[src/rtl/pupil_bbox_tracker.sv]
// Per-frame bounding box, centre and count of dark pixels from a binarised pixel stream.
// Optional ROI_EN macro restricts counting to the ROI_X0..ROI_X1 / ROI_Y0..ROI_Y1 window.
module pupil_bbox_tracker #(
    parameter int unsigned COORD_W    = 12,
    parameter int unsigned COUNT_W    = 20,
    parameter int unsigned MIN_PIXELS = 64,
    parameter int unsigned ROI_X0     = 0,
    parameter int unsigned ROI_X1     = 639,
    parameter int unsigned ROI_Y0     = 0,
    parameter int unsigned ROI_Y1     = 479
) (
    input  logic               iCLK,
    input  logic               iRST,
    input  logic               iFVAL,
    input  logic               iDVAL,
    input  logic [9:0]         iDATA,
    output logic [COORD_W-1:0] oX_MIN,
    output logic [COORD_W-1:0] oX_MAX,
    output logic [COORD_W-1:0] oY_MIN,
    output logic [COORD_W-1:0] oY_MAX,
    output logic [COORD_W-1:0] oCX,
    output logic [COORD_W-1:0] oCY,
    output logic [COUNT_W-1:0] oCOUNT,
    output logic               oFOUND,
    output logic               oDONE
);

    typedef enum logic [1:0] {StIdle, StActive, StLatch} state_e;

    localparam logic [COORD_W-1:0] CoordMax = {COORD_W{1'b1}};
    localparam logic [COUNT_W-1:0] CountMax = {COUNT_W{1'b1}};
    localparam logic [COUNT_W-1:0] MinPix   = COUNT_W'(MIN_PIXELS);

    state_e              state_q, state_d;
    logic                prev_fval_q, prev_dval_q;
    logic [COORD_W-1:0]  x_q, x_d, y_q, y_d;
    logic [COUNT_W-1:0]  cnt_q, cnt_d;
    logic [COORD_W-1:0]  xmin_q, xmin_d, xmax_q, xmax_d;
    logic [COORD_W-1:0]  ymin_q, ymin_d, ymax_q, ymax_d;

    logic [COORD_W-1:0]  x_min_out_q, x_min_out_d, x_max_out_q, x_max_out_d;
    logic [COORD_W-1:0]  y_min_out_q, y_min_out_d, y_max_out_q, y_max_out_d;
    logic [COORD_W-1:0]  cx_q, cx_d, cy_q, cy_d;
    logic [COUNT_W-1:0]  count_out_q, count_out_d;
    logic                found_q, found_d;
    logic                done_q, done_d;

    logic                fval_rise, fval_fall, dval_fall;
    logic                start_frame, pix_en, line_end, latch_en;
    logic                dark, in_roi, count_pix;
    logic [COORD_W-1:0]  x_inc, y_inc;
    logic [COUNT_W-1:0]  cnt_inc;
    logic [COORD_W:0]    sum_x, sum_y;
    logic                unused_data;

    assign fval_rise = iFVAL & ~prev_fval_q;
    assign fval_fall = ~iFVAL & prev_fval_q;
    assign dval_fall = ~iDVAL & prev_dval_q;
    assign dark      = ~iDATA[9];
    assign unused_data = ^iDATA[8:0];

`ifdef ROI_EN
    localparam logic [COORD_W-1:0] RoiX0 = COORD_W'(ROI_X0);
    localparam logic [COORD_W-1:0] RoiX1 = COORD_W'(ROI_X1);
    localparam logic [COORD_W-1:0] RoiY0 = COORD_W'(ROI_Y0);
    localparam logic [COORD_W-1:0] RoiY1 = COORD_W'(ROI_Y1);

    assign in_roi = (x_q >= RoiX0) && (x_q <= RoiX1) && (y_q >= RoiY0) && (y_q <= RoiY1);
`else
    logic unused_roi;
    assign unused_roi = ^{ROI_X0, ROI_X1, ROI_Y0, ROI_Y1};
    assign in_roi     = 1'b1;
`endif

    assign count_pix = dark & in_roi;

    assign x_inc   = (x_q == CoordMax) ? x_q : x_q + 1'b1;
    assign y_inc   = (y_q == CoordMax) ? y_q : y_q + 1'b1;
    assign cnt_inc = (cnt_q == CountMax) ? cnt_q : cnt_q + 1'b1;

    // Extra bit keeps the centre exact when both bounds are near the top of the range.
    assign sum_x = {1'b0, xmin_q} + {1'b0, xmax_q};
    assign sum_y = {1'b0, ymin_q} + {1'b0, ymax_q};

    always_comb begin
        state_d     = state_q;
        start_frame = 1'b0;
        pix_en      = 1'b0;
        line_end    = 1'b0;
        latch_en    = 1'b0;
        unique case (state_q)
            StIdle: begin
                if (fval_rise) begin
                    state_d     = StActive;
                    start_frame = 1'b1;
                end
            end
            StActive: begin
                if (fval_fall) begin
                    state_d = StLatch;
                end else if (iDVAL) begin
                    pix_en = 1'b1;
                end else if (dval_fall) begin
                    line_end = 1'b1;
                end
            end
            StLatch: begin
                latch_en = 1'b1;
                state_d  = StIdle;
                if (fval_rise) begin
                    state_d     = StActive;
                    start_frame = 1'b1;
                end
            end
            default: state_d = StIdle;
        endcase
    end

    always_comb begin
        x_d    = x_q;
        y_d    = y_q;
        cnt_d  = cnt_q;
        xmin_d = xmin_q;
        xmax_d = xmax_q;
        ymin_d = ymin_q;
        ymax_d = ymax_q;
        if (start_frame) begin
            x_d    = '0;
            y_d    = '0;
            cnt_d  = '0;
            xmin_d = CoordMax;
            xmax_d = '0;
            ymin_d = CoordMax;
            ymax_d = '0;
        end else if (pix_en) begin
            if (count_pix) begin
                cnt_d  = cnt_inc;
                xmin_d = (x_q < xmin_q) ? x_q : xmin_q;
                xmax_d = (x_q > xmax_q) ? x_q : xmax_q;
                ymin_d = (y_q < ymin_q) ? y_q : ymin_q;
                ymax_d = (y_q > ymax_q) ? y_q : ymax_q;
            end
            x_d = x_inc;
        end else if (line_end) begin
            x_d = '0;
            y_d = y_inc;
        end
    end

    always_comb begin
        x_min_out_d = x_min_out_q;
        x_max_out_d = x_max_out_q;
        y_min_out_d = y_min_out_q;
        y_max_out_d = y_max_out_q;
        cx_d        = cx_q;
        cy_d        = cy_q;
        count_out_d = count_out_q;
        found_d     = found_q;
        done_d      = 1'b0;
        if (latch_en) begin
            // An empty frame reports a zero box rather than the all-ones seed values.
            if (cnt_q != '0) begin
                x_min_out_d = xmin_q;
                x_max_out_d = xmax_q;
                y_min_out_d = ymin_q;
                y_max_out_d = ymax_q;
                cx_d        = sum_x[COORD_W:1];
                cy_d        = sum_y[COORD_W:1];
            end else begin
                x_min_out_d = '0;
                x_max_out_d = '0;
                y_min_out_d = '0;
                y_max_out_d = '0;
                cx_d        = '0;
                cy_d        = '0;
            end
            count_out_d = cnt_q;
            found_d     = (cnt_q >= MinPix);
            done_d      = 1'b1;
        end
    end

    always_ff @(posedge iCLK or posedge iRST) begin
        if (iRST) begin
            state_q     <= StIdle;
            // Seeded high so a frame already in progress at reset release is not seen as a start.
            prev_fval_q <= 1'b1;
            prev_dval_q <= 1'b0;
            x_q         <= '0;
            y_q         <= '0;
            cnt_q       <= '0;
            xmin_q      <= '0;
            xmax_q      <= '0;
            ymin_q      <= '0;
            ymax_q      <= '0;
            x_min_out_q <= '0;
            x_max_out_q <= '0;
            y_min_out_q <= '0;
            y_max_out_q <= '0;
            cx_q        <= '0;
            cy_q        <= '0;
            count_out_q <= '0;
            found_q     <= 1'b0;
            done_q      <= 1'b0;
        end else begin
            state_q     <= state_d;
            prev_fval_q <= iFVAL;
            prev_dval_q <= iDVAL;
            x_q         <= x_d;
            y_q         <= y_d;
            cnt_q       <= cnt_d;
            xmin_q      <= xmin_d;
            xmax_q      <= xmax_d;
            ymin_q      <= ymin_d;
            ymax_q      <= ymax_d;
            x_min_out_q <= x_min_out_d;
            x_max_out_q <= x_max_out_d;
            y_min_out_q <= y_min_out_d;
            y_max_out_q <= y_max_out_d;
            cx_q        <= cx_d;
            cy_q        <= cy_d;
            count_out_q <= count_out_d;
            found_q     <= found_d;
            done_q      <= done_d;
        end
    end

    assign oX_MIN = x_min_out_q;
    assign oX_MAX = x_max_out_q;
    assign oY_MIN = y_min_out_q;
    assign oY_MAX = y_max_out_q;
    assign oCX    = cx_q;
    assign oCY    = cy_q;
    assign oCOUNT = count_out_q;
    assign oFOUND = found_q;
    assign oDONE  = done_q;

endmodule

[config.mk]
export PLATFORM = ihp-sg13g2
export DESIGN_NAME = pupil_bbox_tracker
export DESIGN_NICKNAME = d
export VERILOG_FILES = /design/src/rtl/pupil_bbox_tracker.sv
export SDC_FILE = /design/constraint.sdc
export NUM_CORES = 1
export LEC_CHECK = 0
export BUFFER_PORTS_ARGS = -buffer_cell sg13g2_buf_4
export CAP_MARGIN = 0
export CORE_MARGIN = 30
export CORE_UTILIZATION = 50
export DETAILED_ROUTE_END_ITERATION = 7
export HOLD_SLACK_MARGIN = 0.03
export PLACE_DENSITY_LB_ADDON = 0.25
export SYNTH_ARGS = -nofsm -noshare
export SYNTH_HDL_FRONTEND = slang
export SYNTH_SLANG_ARGS = --single-unit
[constraint.sdc]
create_clock -name iCLK -period 3.4 [get_ports iCLK]
set_input_delay 0.17 -clock iCLK [delete_from_list [all_inputs] [get_ports iCLK]]
set_output_delay 0.17 -clock iCLK [all_outputs]
set_load 0.02 [all_outputs]
==> metrics <==
Worst-Margin Slew=roughly 0.45 ns; register area=9310 sq um; Worst-path clk slew=0.03 ns; synthesis-to-finish area growth=14.3%; TritonCTS Buffers=about 50; # Taps=0; PwrDens=341 nW/um^2; I/O pin total=around 110; Netlist cell types=37; slew margin rel.=0.820; routed wl Metal4=roughly 550 um; GR peak layer=Metal2; Final Hold Fails=0; Detailed Place HPWL=27.5 mm; status=complete, but fails checks; Crit Reg-Reg Startpoint=prev_fval_q$_DFF_PP1_; DP Area=just under 20,000 sq um; height of the die=between 200 and 300 um; Slew Limit Fails=0; Critical Path Start Type=input pin; failing checks=fanout limit; die width=253 um; grt Metal2 use=0.160; RSZ-0062 raised after global routing=no; Yosys reg bits=190; worst skew pair latency=0.38 ns; Core Footprint=37,200 sq um; post-cts sizing count=0; initial antenna violation count=0; period utilization=0.638; Yosys warnings=1; Worst Slack Setup Final=1.23 ns; Metal4 Use GR=0; crit path kind=in2reg; ANT nets after route=0; max-fanout violation count=1; Critical Path RT=~3.6 ns; share of cells above drive strength 1=0.122; global-route wire length before repair=54.7 mm; multi-input logic area=7620 sq um; vias in the first global route=8,246; critical path arrival=2.41 ns; Metal3 Wirelength=17.2 mm; CTS tree=done; post-route minimum period=approximately 2.2 ns; Layout fillers=2,007; GR Util Metal3=0.128; port bufs=98; Metal2 Wirelength=17.2 mm; DRC=0; Hold Path Class=in2async; # setup viols final=0; clock skew=between 0.005 and 0.006 ns; H-tree levels=5; clock sinks=190; clk buf depth=3; Setup TNS Final=0 ns; Gate Count Post-Synth=1,155; CP Capture Type=flip-flop; drt wl/cell=around 27 um; r2r endpoint=xmin_q[1]$_DFFE_PP0P_; Max VDD drop=roughly 13 mV; Rows=51; reg-to-reg slack, setup=around 1.3 ns; worst reg2reg path depth=13; Mean Syn Cell Area=approximately 16 sq um; Mapped Area=roughly 19,000 sq um; DR vias/cell=6.19; DRT Pass-1 Iters=5; Overflow after GRT=0; Die ar.=64,100 sq um; Fmax=461 MHz; Iter 0 DRT Violations=around 420; All-Layer GR Usage=0.0712; sequential cell area fraction in the yosys report=0.499; commonest non-fill, non-tap cell in the layout=dfrbpq_1; Starting Density=0.502; Power, Total=between 7 and 8 mW; Final Instance Area=21,300 sq um; Nets=1,313; post-synthesis net count=1,169; P_leak=about 1100 nW; largest net degree at the start of global routing=17; largest fanout on the critical path=8; Diodes inserted=0; Root Buffer=buf_8; MaxCap Viol Count=0; pre-CTS setup slack=between 1 and 1.5 ns; gp weighted congestion=0.514; vias=8,041; commonest non-fill, non-tap cells in the layout=190 x dfrbpq_1, 115 x inv_1, 110 x buf_1, 98 x buf_4, 83 x o21ai_1; Routed WL=34.9 mm
cells in the mapped netlist (all sizes together):
| cell | count | area [sq um] |
|---|---|---|
| inv | 115 | 628 |
| nand2b | 25 | 227 |
| a21oi | 47 | 432 |
| nor2b | 28 | 258 |
| and3 | 3 | 38.1 |
| nand3 | 33 | 299 |
| nand3b | 4 | 50.8 |
| and2 | 30 | 272 |
| o21ai | 83 | 753 |
| or3 | 4 | 50.8 |
| xor2 | 34 | 494 |
| and4 | 7 | 102 |
| nand4 | 18 | 196 |
| buf | 117 | 1110 |
| nor2 | 83 | 606 |
| or4 | 5 | 72.6 |
| nor3 | 25 | 249 |
| nand2 | 82 | 599 |
| dfrbpq | 190 | 9310 |
| xnor2 | 52 | 755 |
| mux2 | 35 | 635 |
| nor4 | 22 | 261 |
| a21o | 4 | 50.8 |
| or2 | 18 | 163 |
| a221oi | 19 | 276 |
| a22oi | 72 | 781 |
layout make-up:
class | count | area share
flip-flops and latches | 190 | 0.436
multi-input cells | 733 | 0.357
repair buffers | 210 | 0.106
clock buffers | 49 | 0.0705
inverters | 115 | 0.0295
clock inverters | 2 | 0.000510
worst max-delay path by stage:
stage           from                    end  slack, ns  depth (start not counted)
2_1_floorplan   iRST   cnt_q[0]$_DFFE_PP0P_       1.38                          1
3_3_place_gp   iFVAL  xmin_q[1]$_DFFE_PP0P_       1.28                         14
3_5_place_dp   iFVAL  xmin_q[1]$_DFFE_PP0P_       1.26                         14
4_1_cts        iFVAL  xmin_q[1]$_DFFE_PP0P_       1.26                         15
5_1_grt        iFVAL  xmin_q[1]$_DFFE_PP0P_       1.05                         15
6_report       iFVAL  xmin_q[1]$_DFFE_PP0P_       1.23                         15
flip-flops by register name (all words and copies together), names as in the netlist:
| name | cells |
|---|---|
| ymin_q | 12 |
| xmax_q | 12 |
| y_q | 12 |
| oDONE | 1 |
| oCX | 12 |
| ymax_q | 12 |
| prev_fval_q | 1 |
| oY_MAX | 12 |
| oX_MIN | 12 |
| oCOUNT | 20 |
| oFOUND | 1 |
| oX_MAX | 12 |
| prev_dval_q | 1 |
| x_q | 12 |
| state_q | 2 |
| cnt_q | 20 |
| oCY | 12 |
| oY_MIN | 12 |
| xmin_q | 12 |
per-layer routing:
metal,share of wire,vias to the layer above
Metal3,0.49,115
Metal2,0.49,3633
Metal4,0.016,2
Metal1,-,4291
Metal5,0,-
through the flow:
stage	std cells	hold WS (ns)	util
3_5_place_dp	1246	0.278	0.532
2_1_floorplan	1155	0.202	-
4_1_cts	1299	0.149	0.573
3_3_place_gp	1246	0.277	0.532
6_report	1299	0.164	0.573
5_1_grt	1299	0.152	0.573
repair_timing:
action	4_1_cts	5_1_grt
endpoints found under the setup margin	0	0
hold endpoints to repair	3	0
hold buffers	2	0
setup buffers	0	0
cells by family after synthesis:
logic type	count (synthesis)	share of synthesized area
simple gates	387	0.185
buf+inv	232	0.0930
compound gates	225	0.123
flops	190	0.499
xor+xnor	86	0.0669
mux	35	0.0340
report_power, final:
part	internal, mW	switching (mW)
clock network	1.40	0.679
logic	0.620	0.721
registers	3.59	0.261
critical path, cell delays in order:
cell and delay [ns]:
dlygate4sd3_1 0.36, buf_4 0.10, or2_1 0.08, nand4_1 0.11, buf_1 0.16, or2_1 0.20
buf_1 0.19, nor3_1 0.14, nand3_1 0.10, nand3_1 0.08, buf_1 0.16, buf_1 0.20
buf_1 0.20, a21oi_1 0.10, o21ai_1 0.05
(Power assumes the default switching activity.)
